### src/rtl/vga_pkg.sv
// Shared definitions for the VGA frame-synchronous control blocks.
//
// Contents:
//   - Output widths: PATTERN_W (pattern index) and SCROLL_W (scroll offset).
//   - Internal counter widths: DWELL_W (dwell timer) and BLANK_W (blanking counter).
//   - Bit positions of the fields packed into the raw cfg_in user pins.
//   - Sequencer state encoding (seq_state_e).
//   - Mapping from scroll step code to per-frame scroll increment.
package vga_pkg;

  localparam int unsigned PATTERN_W = 3;
  localparam int unsigned SCROLL_W  = 10;
  localparam int unsigned DWELL_W   = 10;
  localparam int unsigned BLANK_W   = 4;

  // cfg_in field positions
  localparam int unsigned CFG_AUTO     = 7;
  localparam int unsigned CFG_PAT_MSB  = 6;
  localparam int unsigned CFG_PAT_LSB  = 4;
  localparam int unsigned CFG_STEP_MSB = 3;
  localparam int unsigned CFG_STEP_LSB = 2;
  localparam int unsigned CFG_FREEZE   = 1;

  // Scroll increment per frame for each step code
  localparam logic [SCROLL_W-1:0] STEP_INC_0 = SCROLL_W'(0);
  localparam logic [SCROLL_W-1:0] STEP_INC_1 = SCROLL_W'(1);
  localparam logic [SCROLL_W-1:0] STEP_INC_2 = SCROLL_W'(2);
  localparam logic [SCROLL_W-1:0] STEP_INC_3 = SCROLL_W'(4);

  typedef enum logic [0:0] {
    StShow  = 1'b0,
    StBlank = 1'b1
  } seq_state_e;

  function automatic logic [SCROLL_W-1:0] step_inc(input logic [1:0] code);
    logic [SCROLL_W-1:0] inc;
    case (code)
      2'd0:    inc = STEP_INC_0;
      2'd1:    inc = STEP_INC_1;
      2'd2:    inc = STEP_INC_2;
      default: inc = STEP_INC_3;
    endcase
    return inc;
  endfunction

endpackage

### src/rtl/vga_frame_edge.sv
// Frame edge detector: registers vsync and produces a registered one-clock
// frame_tick pulse the cycle after vsync becomes active. Reusable by any
// block that needs to act once per frame on the pixel clock.
//
// Ports:
//   clk        in   pixel clock
//   rst_n      in   asynchronous active-low reset
//   vsync      in   vertical sync, synchronous to clk
//   frame_tick out  one-cycle pulse per frame
module vga_frame_edge #(
  parameter logic VSYNC_ACTIVE = 1'b0
) (
  input  logic clk,
  input  logic rst_n,
  input  logic vsync,
  output logic frame_tick
);

  logic vsync_q;
  logic frame_tick_q;

  always_ff @(posedge clk or negedge rst_n) begin
    if (!rst_n) begin
      vsync_q      <= 1'b0;
      frame_tick_q <= 1'b0;
    end else begin
      vsync_q      <= vsync;
      frame_tick_q <= (vsync == VSYNC_ACTIVE) && (vsync_q != VSYNC_ACTIVE);
    end
  end

  assign frame_tick = frame_tick_q;

endmodule

### src/rtl/vga_pattern_sequencer.sv
// Frame-synchronous test pattern sequencer. Chooses the pattern index and
// horizontal scroll offset used by the VGA pattern datapath, either on a
// dwell timer (auto mode) or from the manual pattern pins, and inserts
// BLANK_FRAMES blanked frames on every pattern change. All state advances
// only on the clock edge that ends a frame_tick cycle.
//
// Optional feature: define PATSEQ_FREEZE_EN to let cfg_in[1] freeze the
// sequencer (scroll, counters and state hold; frame_tick keeps pulsing).
//
// Ports:
//   clk          in   pixel clock
//   rst_n        in   asynchronous active-low reset
//   vsync        in   vertical sync, synchronous to clk
//   cfg_in[7:0]  in   raw user pins: [7] auto_en, [6:4] manual pattern,
//                     [3:2] scroll step code, [1] freeze (macro only)
//   pattern_sel  out  current pattern index
//   scroll       out  horizontal scroll offset
//   blank_req    out  datapath forces RGB to 0 while high
//   frame_tick   out  one-cycle pulse per frame
module vga_pattern_sequencer
  import vga_pkg::*;
#(
  parameter int unsigned NUM_PATTERNS = 6,
  parameter int unsigned DWELL_FRAMES = 60,
  parameter int unsigned BLANK_FRAMES = 2,
  parameter logic        VSYNC_ACTIVE = 1'b0
) (
  input  logic                 clk,
  input  logic                 rst_n,
  input  logic                 vsync,
  input  logic [7:0]           cfg_in,
  output logic [PATTERN_W-1:0] pattern_sel,
  output logic [SCROLL_W-1:0]  scroll,
  output logic                 blank_req,
  output logic                 frame_tick
);

  localparam logic [PATTERN_W-1:0] PAT_LAST   = PATTERN_W'(NUM_PATTERNS - 1);
  localparam logic [DWELL_W-1:0]   DWELL_LAST = DWELL_W'(DWELL_FRAMES - 1);
  // Unused when BLANK_FRAMES is 0; the wrapped value is never compared then.
  localparam logic [BLANK_W-1:0]   BLANK_LAST = BLANK_W'(BLANK_FRAMES - 1);

  // cfg_in synchronizer
  logic [7:0] cfg_meta_q;
  logic [7:0] cfg_s_q;

  always_ff @(posedge clk or negedge rst_n) begin
    if (!rst_n) begin
      cfg_meta_q <= '0;
      cfg_s_q    <= '0;
    end else begin
      cfg_meta_q <= cfg_in;
      cfg_s_q    <= cfg_meta_q;
    end
  end

  logic tick;

  vga_frame_edge #(
    .VSYNC_ACTIVE (VSYNC_ACTIVE)
  ) u_frame_edge (
    .clk        (clk),
    .rst_n      (rst_n),
    .vsync      (vsync),
    .frame_tick (tick)
  );

  // Decoded configuration
  logic                 auto_en;
  logic [PATTERN_W-1:0] cfg_pat;
  logic [PATTERN_W-1:0] target;
  logic [SCROLL_W-1:0]  inc;
  logic                 freeze;
  logic                 unused_cfg;

  assign auto_en = cfg_s_q[CFG_AUTO];
  assign cfg_pat = cfg_s_q[CFG_PAT_MSB:CFG_PAT_LSB];
  assign target  = (cfg_pat > PAT_LAST) ? PAT_LAST : cfg_pat;
  assign inc     = step_inc(cfg_s_q[CFG_STEP_MSB:CFG_STEP_LSB]);

`ifdef PATSEQ_FREEZE_EN
  assign freeze     = cfg_s_q[CFG_FREEZE];
  assign unused_cfg = cfg_s_q[0];
`else
  assign freeze     = 1'b0;
  assign unused_cfg = ^cfg_s_q[1:0];
`endif

  // Sequencer state
  seq_state_e           state_q, state_d;
  logic [PATTERN_W-1:0] pat_q, pat_d;
  logic [PATTERN_W-1:0] pending_q, pending_d;
  logic [SCROLL_W-1:0]  scroll_q, scroll_d;
  logic [DWELL_W-1:0]   dwell_q, dwell_d;
  logic [BLANK_W-1:0]   blank_q, blank_d;

  logic [PATTERN_W-1:0] pat_next;
  logic [PATTERN_W-1:0] want;
  logic                 change;

  assign pat_next = (pat_q == PAT_LAST) ? '0 : pat_q + PATTERN_W'(1);

  always_comb begin
    state_d   = state_q;
    pat_d     = pat_q;
    pending_d = pending_q;
    scroll_d  = scroll_q;
    dwell_d   = dwell_q;
    blank_d   = blank_q;
    want      = pending_q;
    change    = 1'b0;

    if (tick && !freeze) begin
      unique case (state_q)
        StShow: begin
          scroll_d = scroll_q + inc;
          if (auto_en) begin
            if (dwell_q == DWELL_LAST) begin
              dwell_d = '0;
              want    = pat_next;
              change  = 1'b1;
            end else begin
              dwell_d = dwell_q + DWELL_W'(1);
            end
          end else begin
            // Leaving auto mode clears the dwell timer on the same tick
            // that the manual compare is evaluated.
            dwell_d = '0;
            if (target != pat_q) begin
              want   = target;
              change = 1'b1;
            end
          end

          if (change) begin
            scroll_d = '0;
            if (BLANK_FRAMES == 0) begin
              pat_d = want;
            end else begin
              state_d   = StBlank;
              blank_d   = '0;
              pending_d = want;
            end
          end
        end

        StBlank: begin
          // pending is latched on entry; cfg is not looked at here.
          scroll_d = '0;
          if (blank_q == BLANK_LAST) begin
            pat_d   = pending_q;
            state_d = StShow;
            blank_d = '0;
          end else begin
            blank_d = blank_q + BLANK_W'(1);
          end
        end

        default: state_d = StShow;
      endcase
    end
  end

  always_ff @(posedge clk or negedge rst_n) begin
    if (!rst_n) begin
      state_q   <= StShow;
      pat_q     <= '0;
      pending_q <= '0;
      scroll_q  <= '0;
      dwell_q   <= '0;
      blank_q   <= '0;
    end else begin
      state_q   <= state_d;
      pat_q     <= pat_d;
      pending_q <= pending_d;
      scroll_q  <= scroll_d;
      dwell_q   <= dwell_d;
      blank_q   <= blank_d;
    end
  end

  assign pattern_sel = pat_q;
  assign scroll      = scroll_q;
  assign blank_req   = (state_q == StBlank);
  assign frame_tick  = tick;

endmodule

### config.mk
export PLATFORM = asap7
export DESIGN_NAME = vga_pattern_sequencer
export DESIGN_NICKNAME = d
export VERILOG_FILES = /design/src/rtl/vga_pkg.sv /design/src/rtl/vga_frame_edge.sv /design/src/rtl/vga_pattern_sequencer.sv
export SDC_FILE = /design/constraint.sdc
export NUM_CORES = 1
export LEC_CHECK = 0
export BUFFER_PORTS_ARGS = -buffer_cell BUFx2_ASAP7_75t_R
export CORE_ASPECT_RATIO = 1.25
export CORE_MARGIN = 0.5
export CORE_UTILIZATION = 30
export CORNER = BC
export CTS_CLUSTER_SIZE = 24
export DETAILED_ROUTE_END_ITERATION = 10
export SETUP_SLACK_MARGIN = 2.0
export SLEW_MARGIN = 20
export SYNTH_ARGS = -nofsm -noshare
export SYNTH_HDL_FRONTEND = slang
export SYNTH_SLANG_ARGS = --single-unit
### constraint.sdc
# times in ps, capacitances in fF
create_clock -name clk -period 190 [get_ports clk]
set_clock_uncertainty 10 [all_clocks]
set_input_delay 38 -clock clk [delete_from_list [all_inputs] [get_ports clk]]
set_output_delay 38 -clock clk [all_outputs]
set_load 2 [all_outputs]
After elaboration in Yosys (flattened, before gate mapping)
Index checks and enable logic that the tools add are counted.
Cells by class
  $add $sub $neg: 4
  magnitude comparators: 1
  equality and inequality tests: 8
  muxes and demuxes: 21
  bitwise logic cells: 2
  reductions and logical operators: 7
Operators by type and width (number)
  $mux 10: 3
  $pmux 10 s2: 1
  $mux 3: 5
  $add 10x1->10 const B: 1
  $add 10x10->10: 1
  $eq 10x6->1 const B: 1
  $pmux 3 s3: 1
  $mux 4: 2
  $pmux 4 s2: 1
  $mux 1: 7
  $reduce_and 5->1: 1
  $add 4x1->4 const B: 1
  $eq 4x1->1 const B: 1
  $reduce_and 2->1: 2
  $add 3x1->3 const B: 1
  $eq 3x3->1 const B: 1
  $gt 3x3->1 const B: 1
  $ne 3x3->1: 1
  $reduce_and 3->1: 1
  $eq 2x1->1 const B: 1
  $eq 2x2->1 const B: 1
  $logic_not 2->1: 1
  $ne 2x1->1 const B: 1
  $ne 2x2->1 const B: 1
  4 further kinds: 5
Word-level totals
  register bits: 49
  bits of input ports: 11
  output and inout bits: 15
  logic and storage cells: 53

Longest topological paths before layout
Gate-level depths: netlist of the first run.
  depth in word-level cells: 9
  gate-level depth with buffers: 7
  mapped depth without buffers: 5

Cells and area by module
Synthesis of the first run repeated with hierarchy kept, for this count alone.
Second synthesis, totals
  cells, all modules: 219
  area, all modules: 32.455 um2
By module, submodules not included
  vga_pattern_sequencer: instances 1, cells each 214, area an instance 31.449 um2, sequential area each 16.300 um2
  vga_frame_edge: instances 1, cells each 5, area an instance 1.006 um2, sequential area each 0.758 um2

Worst setup path after synthesis of the first run
Ideal clock, no wire load.
  path type: register to register
  from: register dwell_q[1]
  to: register dwell_q[9]
  setup time: 14.6 ps
  arrival time: 185.5 ps
  required time: 165.4 ps
  path slack: -20.1 ps
  cell stages (with the launch flop): 6
  path buffers: 0
  period minus slack after synthesis: 210.1 ps
  cells stage by stage: DFFASRHQNx1 -> OR2x2 -> OR5x1 -> OR4x1 -> XOR2x2 -> AND2x2
Between the ends
  cells in the longest elaborated chain, start to end: 3
  elaborated cells between the ends (all ways): 4
  those cells by class: 1 x add/sub; 1 x eq/ne; 2 x mux
RTL lines
  start: declaration: RTL line vga_pattern_sequencer.sv:94  | logic [DWELL_W-1:0] dwell_q, dwell_d;
  start signal: assignment: RTL line vga_pattern_sequencer.sv:177  | dwell_q <= dwell_d;
  $add 10x1->10 or $eq 10x6->1 (tied branches): RTL line vga_pattern_sequencer.sv:123, vga_pattern_sequencer.sv:118
  $mux 10 *: RTL line vga_pattern_sequencer.sv:118  | if (dwell_q == DWELL_LAST) begin
  $mux 10 *: RTL line vga_pattern_sequencer.sv:117  | if (auto_en) begin
Mark *: on every way between the ends. The rest lies on a longest branch, timed or not.
A chain may end at the register's enable or synchronous reset.

==> out/qor.yml, run 1 <==
critical_path:
  r2r-end: "scroll[5]"
  cp-startpoint: "u_frame_edge.frame_tick"
  r2r_slack_ps: -3
  rr_worst_depth: 6
  cp-endpoint: "scroll[5]"
  critPathKind: "reg2reg"
  cp.arrival_ps: 213
  timing.rr.start: "u_frame_edge.frame_tick"
  cp_max_fo: 5
  cp-end-kind: "flip-flop"
  crit_path_start_kind: "flip-flop"
  worstPathRequired_ps: 210
synthesis:
  syn_inst: 212
  synth_seq_cells: 45
  postSynthAreaPerCell_um2: 0.1525
  synth_warnings: 1
  synth.distinct_cells: 29
  ys_seq_area_frac: 0.5275
  netlist_area_um2: 32.34
floorplan:
  start_util: 0.3088
  coreArea_um2: 104.7
  die_w_um: 10.29
  num_rows: 42
  die_area_um2: 129.7
  pin_count: 26
  die_h_um: 12.61
pwr:
  internal_power_uw: 621.6
  power_frac_comb: 0.398
  p_seq_frac: 0.384
  p_leak_nw: 24.42
  design_power_total_uw: 956.3
  power_density_nw_per_um2: 20870
  pwr-share-clk: 0.218
  netSwitchingFraction: 0.3500
  switchingPower_uw: 334.7
  vdd_ir_drop_max_v: 0.006576
sta:
  finalSetupViolations: 4
  report.final.hold_viol_count: 0
  max_slew_margin: 0.7689
  fin_crit_sh: 1.017
  fin_crit_ps: 193.2
  fin_ws_ps: -3.230
  hold_slack_ps: 1.274
  finalMaxSlewViolations: 0
  fmax_mhz: 5175
  tightest_slew_ps: 73.96
  rsz0062_at_grt: "yes"
worst_hold_path:
  worstHoldPathType: "in2reg"
global_route:
  grt_pass1_wl_um: 966
  grt_max_degree: 26
  overflow: 0
  first_global_vias: 2273
  grtUsageTotal: 0.05588
run:
  cap_violations: 0
route:
  wl_per_cell_um: 1.294
  drt_first_iter_violations: 18
  wl_m3_um: 320
  route.m4.wl_um: 23
  detail_route.first_pass.iterations: 2
  vias_per_cell: 5.287
  ant_nets: 0
  wl_m2_um: 212
  totalWireLength_um: 564
  drc_errors: 0
  num_vias: 2305
clocking:
  clkTransAtPathRegs_ps: 19
  cts_root_buffer: "BUFx4"
  htree_levels: 2
  cts.sinks: 45
  cts_buffers: 5
  cts.path.max_buffers: 2
  clock_latency_ps: 43
  cts_tree: "done"
place:
  dp_hpwl_um: 412
  place.gp.congestion: 0.5101
  post-place-ws_ps: -7.591
  io_buffer_count: 23
final_layout:
  nets: 362
  drive_gt1_frac: 0.4347
  areaGrowthSynthToFinish_pct: 41.66
  n_antenna_cell: 0
status:
  status: "finished with violations"
  violations: "setup timing"
==> placed cells by master (no fill, tap or decap), types with 5 or more instances in the layout <==
cell type    instances
TIEHIx1             45
BUFx6f               6
BUFx4                5
OR3x1               11
NAND2x1             10
NOR2x1               9
DFFASRHQNx1         45
AND2x2               9
AND3x1               9
OAI21x1             12
BUFx2               37
AO21x1              10
INVx1               26
OA21x2               7
BUFx3               51
OR2x2                5
OA211x2              5
OR4x1                7
==> registers in the layout, indices dropped and copies added, names as in the netlist <==
| name | count |
|---|---|
| dwell_q | 10 |
| pending_q | 3 |
| blank_q | 4 |
| cfg_meta_q | 6 |
| blank_req | 1 |
| scroll | 10 |
| cfg_s_q | 6 |
| pattern_sel | 3 |
| u_frame_edge.frame_tick | 1 |
| u_frame_edge.vsync_q | 1 |
==> how the worst min path moves through the flow <==
stage / startpoint / to / cells after the start / slack, ps
floorplan: rst_n / blank_q[0] / 0 / 11
global placement: cfg_meta_q[4] / cfg_s_q[4] / 1 / 21
detailed placement: cfg_meta_q[2] / cfg_s_q[2] / 1 / 21
CTS: vsync / u_frame_edge.frame_tick / 3 / 0.5
global route: vsync / u_frame_edge.frame_tick / 3 / 0.5
finish: vsync / u_frame_edge.frame_tick / 3 / 1
==> layer usage <==
| metal | vias up | part of all wire | track usage |
|---|---|---|---|
| M7 | - | 0 | 0 |
| M6 | 0 | 0 | 0 |
| M5 | 0 | 0.014 | 0.01166 |
| M4 | 12 | 0.041 | 0.01439 |
| M3 | 69 | 0.57 | 0.1290 |
| M2 | 1280 | 0.38 | 0.1132 |
| M1 | 944 | - | - |
==> power groups by stage <==
stage | clock network [mW] | registers (mW) | logic (mW)
floorplan | 0 | 0.389 | 0.198
global placement | 0 | 0.380 | 0.322
detailed placement | 0 | 0.380 | 0.324
CTS | 0.215 | 0.368 | 0.366
global route | 0.223 | 0.370 | 0.398
finish | 0.208 | 0.367 | 0.381
==> layout make-up <==
type                            instances  area, um2
Timing Repair Buffer                   93      7.961
Tie cell                               45      1.968
Multi-Input combinational cell        129      14.01
Clock inverter                          1    0.07290
Clock buffer                            7     0.7582
Fill cell                             541      58.90
Inverter                               32      1.531
Sequential cell                        45      17.06
Tap cell                               84      2.449
==> cells in the mapped netlist, drive strengths merged <==
cell       count  area, um2
OR3           11     0.9623
AND3           9     0.7873
OR2            5     0.4374
OA211          5     0.5832
OA21           7     0.7144
AO21          12      1.050
AOI211         2     0.3499
AO32           1     0.1166
XOR2           3     0.4811
NAND2         11     0.9623
AO22           2     0.2916
XNOR2          5     0.8165
NOR2          12      1.050
INV           32      1.458
AND4           4     0.4082
BUF            5     0.5540
AND2          12      1.050
DFFASRHQN     45      17.06
OAI21         12      1.400
OR5            4     0.4666
TIEHI          1    0.04374
AOI21          3     0.3499
AND5           2     0.2333
OR4            7     0.7144
==> stage by stage <==
step	setup TNS [ps]	utilization	instance area, um2	instances
2_1_floorplan	-140.4	-	34.44	256
3_3_place_gp	-28.83	0.4006	41.95	401
3_5_place_dp	-31.06	0.4006	41.95	401
4_1_cts	-18.15	0.4332	45.36	436
5_1_grt	-54.81	0.4375	45.81	436
6_report	-5.723	0.4375	45.81	436
==> worst max-delay path, cell delays in order, from the launching register on <==
cell and delay, ps:
DFFASRHQNx1 47, BUFx3 20, OR2x2 16, AO21x2 22, OR3x1 27, XNOR2x2 24, AND2x4 13
==> repair_timing <==
| action | in CTS | in global routing |
|---|---|---|
| pin swaps | 14 | 6 |
| hold buffers | 15 | 0 |
| resized for setup | 10 | 9 |
| setup endpoints to repair | 20 | 24 |
| gates cloned | 0 | 0 |
| setup buffers | 12 | 1 |
| endpoints found under the hold margin | 28 | 0 |
==> cells by family (layout without fill, tap and decap cells) <==
kind of cell / Yosys count / after routing / share of synthesized area
AND/OR/NAND/NOR: 77 / 77 / 0.2187
AO/OA/AOI/OAI: 44 / 44 / 0.1501
flip-flops: 45 / 45 / 0.5275
other: 1 / 45 / 0.001353
XOR/XNOR: 8 / 8 / 0.04013
buffers and inverters: 37 / 133 / 0.06222
(Power assumes the default switching activity.)
==> inputs of run 2 (changes only) <==
- TNS_END_PERCENT: not set -> 50
==> out/qor.yml, run 2 (same netlist as run 1, synthesis figures left out) <==
status:
  status: "finished with violations"  # unchanged
  violations: "setup timing"  # unchanged
critical_path:
  cpPeakStageDelay_ps: 47  # about the same
  worstPathRequired_ps: 210  # about the same
  cp.arrival_ps: 213  # about the same
  cp_max_fo: 4  # was 5
  critPathKind: "reg2reg"  # unchanged
  crit_slowest_cell: "DFFASRHQNx1"  # unchanged
  cp-end-kind: "flip-flop"  # unchanged
  crit_path_start_kind: "flip-flop"  # unchanged
  path_cells: "OR2x2, OR5x1, OR4x1, XOR2x2, AND2x2"  # was BUFx3, OR2x2, AO21x2, OR3x1, XNOR2x2, AND2x4
floorplan:
  die_area_um2: 129.7  # unchanged
  die_w_um: 10.29  # unchanged
  num_rows: 42  # unchanged
  die_h_um: 12.61  # unchanged
  start_util: 0.3088  # unchanged
  pin_count: 26  # unchanged
  coreArea_um2: 104.7  # unchanged
route:
  drt_first_iter_violations: 85  # was 18
  route.m4.wl_um: 29  # was 23 um
  num_vias: 2316  # was 2,305
  vias_per_cell: 5.374  # was 5.287
  detail_route.first_pass.iterations: 2  # unchanged
  ant_nets: 0  # unchanged
  wl_m2_um: 205  # was 212 um
  wl_m3_um: 326  # was 320 um
  wl_per_cell_um: 1.327  # was 1.294 um
  totalWireLength_um: 572  # was 564 um
  drc_errors: 0  # unchanged
clocking:
  cts_root_buffer: "BUFx4"  # unchanged
  cts_buffers: 5  # unchanged
  clkTransAtPathRegs_ps: 18  # was 19 ps
  clock_latency_ps: 42  # was 43 ps
  htree_levels: 2  # unchanged
  cts_tree: "done"  # unchanged
  cts.sinks: 45  # unchanged
  cts.path.max_buffers: 2  # unchanged
place:
  place_inst: 401  # unchanged
  dp_hpwl_um: 426.8  # was 412 um
  place_area_um2: 41.95  # unchanged
  place.gp.congestion: 0.5131  # was 0.5101
  post-place-ws_ps: -7.036  # was -7.591 ps
  io_buffer_count: 23  # unchanged
pwr:
  p_leak_nw: 23.87  # was 24.42 nW
  vdd_ir_drop_max_v: 0.006979  # was 0.006576 V
  power_density_nw_per_um2: 20970  # was 20,870 nW/um2
  design_power_total_uw: 951.6  # was 956.3 uW
sta:
  finalMaxSlewViolations: 0  # unchanged
  report.final.hold_viol_count: 0  # unchanged
  fin_crit_ps: 193.0  # was 193.2 ps
  fin_crit_sh: 1.016  # was 1.017
  hold_slack_ps: 4.074  # was 1.274 ps
  finalSetupViolations: 3  # was 4
  rsz0062_at_grt: "yes"  # unchanged
  setup-tns-final_ps: -5.976  # was -5.723 ps
  fmax_mhz: 5182  # was 5175 MHz
  max_slew_margin: 0.7556  # was 0.7689
  fin_ws_ps: -2.989  # was -3.230 ps
  tightest_slew_ps: 78.22  # was 73.96 ps
run:
  cap_violations: 0  # unchanged
final_layout:
  stdcell_count: 431  # was 436
  n_antenna_cell: 0  # unchanged
  final_area_um2: 45.39  # was 45.81 um2
  postLayoutCoreUtil: 0.4334  # was 0.4375
  areaGrowthSynthToFinish_pct: 40.35  # was 41.66%
  layout_common_cells: "DFFASRHQNx1, TIEHIx1, BUFx3, BUFx2, INVx1"  # was BUFx3, DFFASRHQNx1, TIEHIx1, BUFx2, INVx1
  nets: 358  # was 362
  drive_gt1_frac: 0.4150  # was 0.4347
global_route:
  first_global_vias: 2413  # was 2,273
  grt_max_degree: 24  # was 26
  grtUsageTotal: 0.05884  # was 0.05588
  grt_pass1_wl_mm: 1.007  # was 966 um
  overflow: 0  # unchanged
worst_hold_path:
  worstHoldPathType: "in2async"  # was in2reg
-- run 2: cell count changes in the layout (fill, tap and decap cells not counted), sizes merged --
cell / previous run / this run
BUF: 100 / 95
-- run 2: final cells by class --
class,instances,area [um2]
Sequential cell,45,17.06
Tie cell,45,1.968
Inverter,32,1.545
Multi-Input combinational cell,129,13.84
Tap cell,84,2.449
Clock buffer,6,0.6853
Clock inverter,1,0.08748
Timing Repair Buffer,89,7.757
Fill cell,540,59.33
-- run 2: final timing paths --
kind | startpoint | endpoint | slack, ps | cells after the start
setup / recovery | dwell_q[1] | dwell_q[9] | -3 | 5
hold / removal | rst_n | cfg_meta_q[3] | 4 | 2
hold reg to reg | cfg_meta_q[4] | cfg_s_q[4] | 21 | 1
min in group clk | cfg_in[6] | cfg_meta_q[6] | 6 | 3
setup reg to reg | dwell_q[1] | dwell_q[9] | -3 | 5
max in group asynchronous | rst_n | dwell_q[8] | 114 | 3
-- run 2: worst max-delay path, delay by kind of cell (launching register included) --
kind | cells | cell delay (ps)
xor gates and xnor gates | 1 | 25
DFF | 1 | 47
and+or+nand+nor | 4 | 98
-- run 2: repair_timing --
action                                  in CTS  in global routing
hold endpoints to repair                    30                  0
hold buffers                                16                  0
setup buffers                                7                  1
endpoints found under the setup margin      20                 26
pin swaps                                   11                 10
resized for setup                           11                 10
cloned                                       0                  0
-- run 2: metal layers --
layer	track usage	share of wire
M5	0.01544	0.017
M2	0.1123	0.36
M7	0	0
M6	0	0
M3	0.1381	0.57
M4	0.01653	0.051
-- run 2: power by group --
group / switching (mW) / internal, mW / leakage, nW
Combinational: 0.178 / 0.201 / 18.4
Clock: 0.112 / 0.0903 / 0.598
Sequential: 0.0434 / 0.326 / 4.91
==> inputs of run 3 (changes only) <==
- MAX_ROUTING_LAYER: not set -> M5
- SETUP_SLACK_MARGIN: 2.0 -> 30.0
==> out/qor.yml, run 3 (same netlist as run 1, synthesis figures left out) <==
sta:
  fin_ws_ps: -6.078  # was -2.989 ps
  hold_slack_ps: 0.7915  # was 4.074 ps
  fin_crit_sh: 1.032  # was 1.016
  report.final.hold_viol_count: 0  # unchanged
  finalMaxSlewViolations: 0  # unchanged
  fin_crit_ps: 196.1  # was 193.0 ps
  finalSetupViolations: 9  # was 3
  max_slew_margin: 0.8247  # was 0.7556
  setup-tns-final_ps: -19.40  # was -5.976 ps
  rsz0062_at_grt: "yes"  # unchanged
  fmax_mhz: 5100  # was 5182 MHz
  tightest_slew_ps: 56.10  # was 78.22 ps
critical_path:
  r2r-end: "dwell_q[9]"  # unchanged
  rr_worst_depth: 5  # unchanged
  r2r_slack_ps: -6  # was -3 ps
  timing.rr.start: "dwell_q[4]"  # was dwell_q[1]
  worstPathRequired_ps: 212  # was 210 ps
  cp-end-kind: "flip-flop"  # unchanged
  critPathKind: "reg2reg"  # unchanged
  cp.arrival_ps: 218  # was 213 ps
  cp_max_fo: 3  # was 4
  crit_path_start_kind: "flip-flop"  # unchanged
final_layout:
  postLayoutCoreUtil: 0.4485  # was 0.4334
  regArea_um2: 17.06  # unchanged
  areaGrowthSynthToFinish_pct: 45.22  # was 40.35%
  stdcell_count: 440  # was 431
  layout.cells.most_common: "BUFx3"
  multi_input_area_um2: 13.89  # was 13.84 um2
  nets: 366  # was 358
  n_antenna_cell: 0  # unchanged
  fillers: 567  # was 540
  drive_gt1_frac: 0.4466  # was 0.4150
  layout_common_cells: "BUFx3, DFFASRHQNx1, TIEHIx1, BUFx2, INVx1"  # was DFFASRHQNx1, TIEHIx1, BUFx3, BUFx2, INVx1
global_route:
  grt_pass1_wl_mm: 1.003  # was 1.007 mm
  grt_max_degree: 30  # was 24
  grtUsageTotal: 0.07526  # was 0.05884
  first_global_vias: 2366  # was 2,413
  overflow: 0  # unchanged
place:
  io_buffer_count: 23  # unchanged
  dp_hpwl_um: 428.4  # was 426.8 um
  place.gp.congestion: 0.5555  # was 0.5131
  post-place-ws_ps: -7.032  # was -7.036 ps
  place_inst: 405  # was 401
pwr:
  netSwitchingFraction: 0.3430  # was 0.3509
  p_seq_frac: 0.371  # was 0.389
  power_frac_comb: 0.418  # was 0.399
  p_leak_nw: 26.17  # was 23.87 nW
  vdd_ir_drop_max_v: 0.007231  # was 0.006979 V
  switchingPower_uw: 342.8  # was 333.9 uW
  power_density_nw_per_um2: 21280  # was 20,970 nW/um2
  pwr-share-clk: 0.210  # was 0.213
  internal_power_uw: 656.4  # was 617.7 uW
floorplan:
  coreArea_um2: 104.7  # unchanged
  pin_count: 26  # unchanged
  start_util: 0.3088  # unchanged
  die_w_um: 10.29  # unchanged
  die_area_um2: 129.7  # unchanged
  num_rows: 42  # unchanged
  die_h_um: 12.61  # unchanged
clocking:
  htree_levels: 2  # unchanged
  cts_buffers: 5  # unchanged
  clkTransAtPathRegs_ps: 20  # was 18 ps
  cts_tree: "done"  # unchanged
  cts_root_buffer: "BUFx4"  # unchanged
  clock_latency_ps: 43  # was 42 ps
  cts.path.max_buffers: 2  # unchanged
  cts.sinks: 45  # unchanged
status:
  violations: "setup timing"  # unchanged
  status: "finished with violations"  # unchanged
route:
  vias_per_cell: 5.316  # was 5.374
  drt_first_iter_violations: 40  # was 85
  totalWireLength_um: 560  # was 572 um
  detail_route.first_pass.iterations: 3  # was 2
  num_vias: 2339  # was 2,316
  ant_nets: 0  # unchanged
  wl_per_cell_um: 1.273  # was 1.327 um
  drc_errors: 0  # unchanged
worst_hold_path:
  worstHoldPathType: "in2async"  # unchanged
run:
  cap_violations: 0  # unchanged
-- run 3: cell types whose count changed in the layout (fill, tap and decap cells not counted), sizes merged --
cell,delta
BUF,+9
-- run 3: through the flow --
stage          cell area [um2]  power (mW)
6_report                 46.96      0.9992
5_1_grt                  46.96       1.037
4_1_cts                  46.57       1.001
3_5_place_dp             42.41      0.7103
3_3_place_gp             42.41      0.7077
2_1_floorplan            34.44      0.5873
-- run 3: worst max-delay path by stage --
stage	startpoint	endpoint	depth (start not counted)
global route	dwell_q[4]	dwell_q[9]	5
floorplan	dwell_q[4]	dwell_q[9]	5
CTS	dwell_q[4]	dwell_q[9]	5
global placement	cfg_s_q[6]	scroll[7]	7
detailed placement	cfg_s_q[6]	scroll[7]	7
finish	dwell_q[4]	dwell_q[9]	5
-- run 3: what timing repair did --
action                                  4_1_cts  5_1_grt
hold buffers                                 15        1
hold endpoints to repair                     24        1
gates resized for setup                      43        4
setup buffers                                 9        2
endpoints found under the setup margin       45       46
pin swaps                                    24       17
-- run 3: cell type report --
type,instances,area share
Sequential cell,45,0.3632
Multi-Input combinational cell,129,0.2959
Timing Repair Buffer,97,0.1943
Tap cell,84,0.05216
Tie cell,45,0.04191
Inverter,32,0.03477
Clock buffer,7,0.01614
Clock inverter,1,0.001552
-- run 3: power groups by stage --
stage | registers (mW) | clock network, mW | logic [mW]
floorplan | 0.389 | 0 | 0.198
global placement | 0.380 | 0 | 0.328
detailed placement | 0.380 | 0 | 0.330
CTS | 0.372 | 0.214 | 0.415
global route | 0.375 | 0.225 | 0.437
finish | 0.371 | 0.210 | 0.418
-- run 3: layer usage --
layer  up-vias  global-route usage  wire (um)
M7           -                   -          0
M6           0                   -          0
M5           0             0.01355          9
M4          13             0.01439         23
M3          73              0.1337        322
M2        1301              0.1171        205
M1         952                   -          -
-- run 3: worst max-delay path, stage by stage, from the launching register on --
cell	delay [ps]
DFFASRHQNx1	49
OR3x1	24
OR5x1	36
OR4x1	28
XOR2x2	25
AND2x2	14
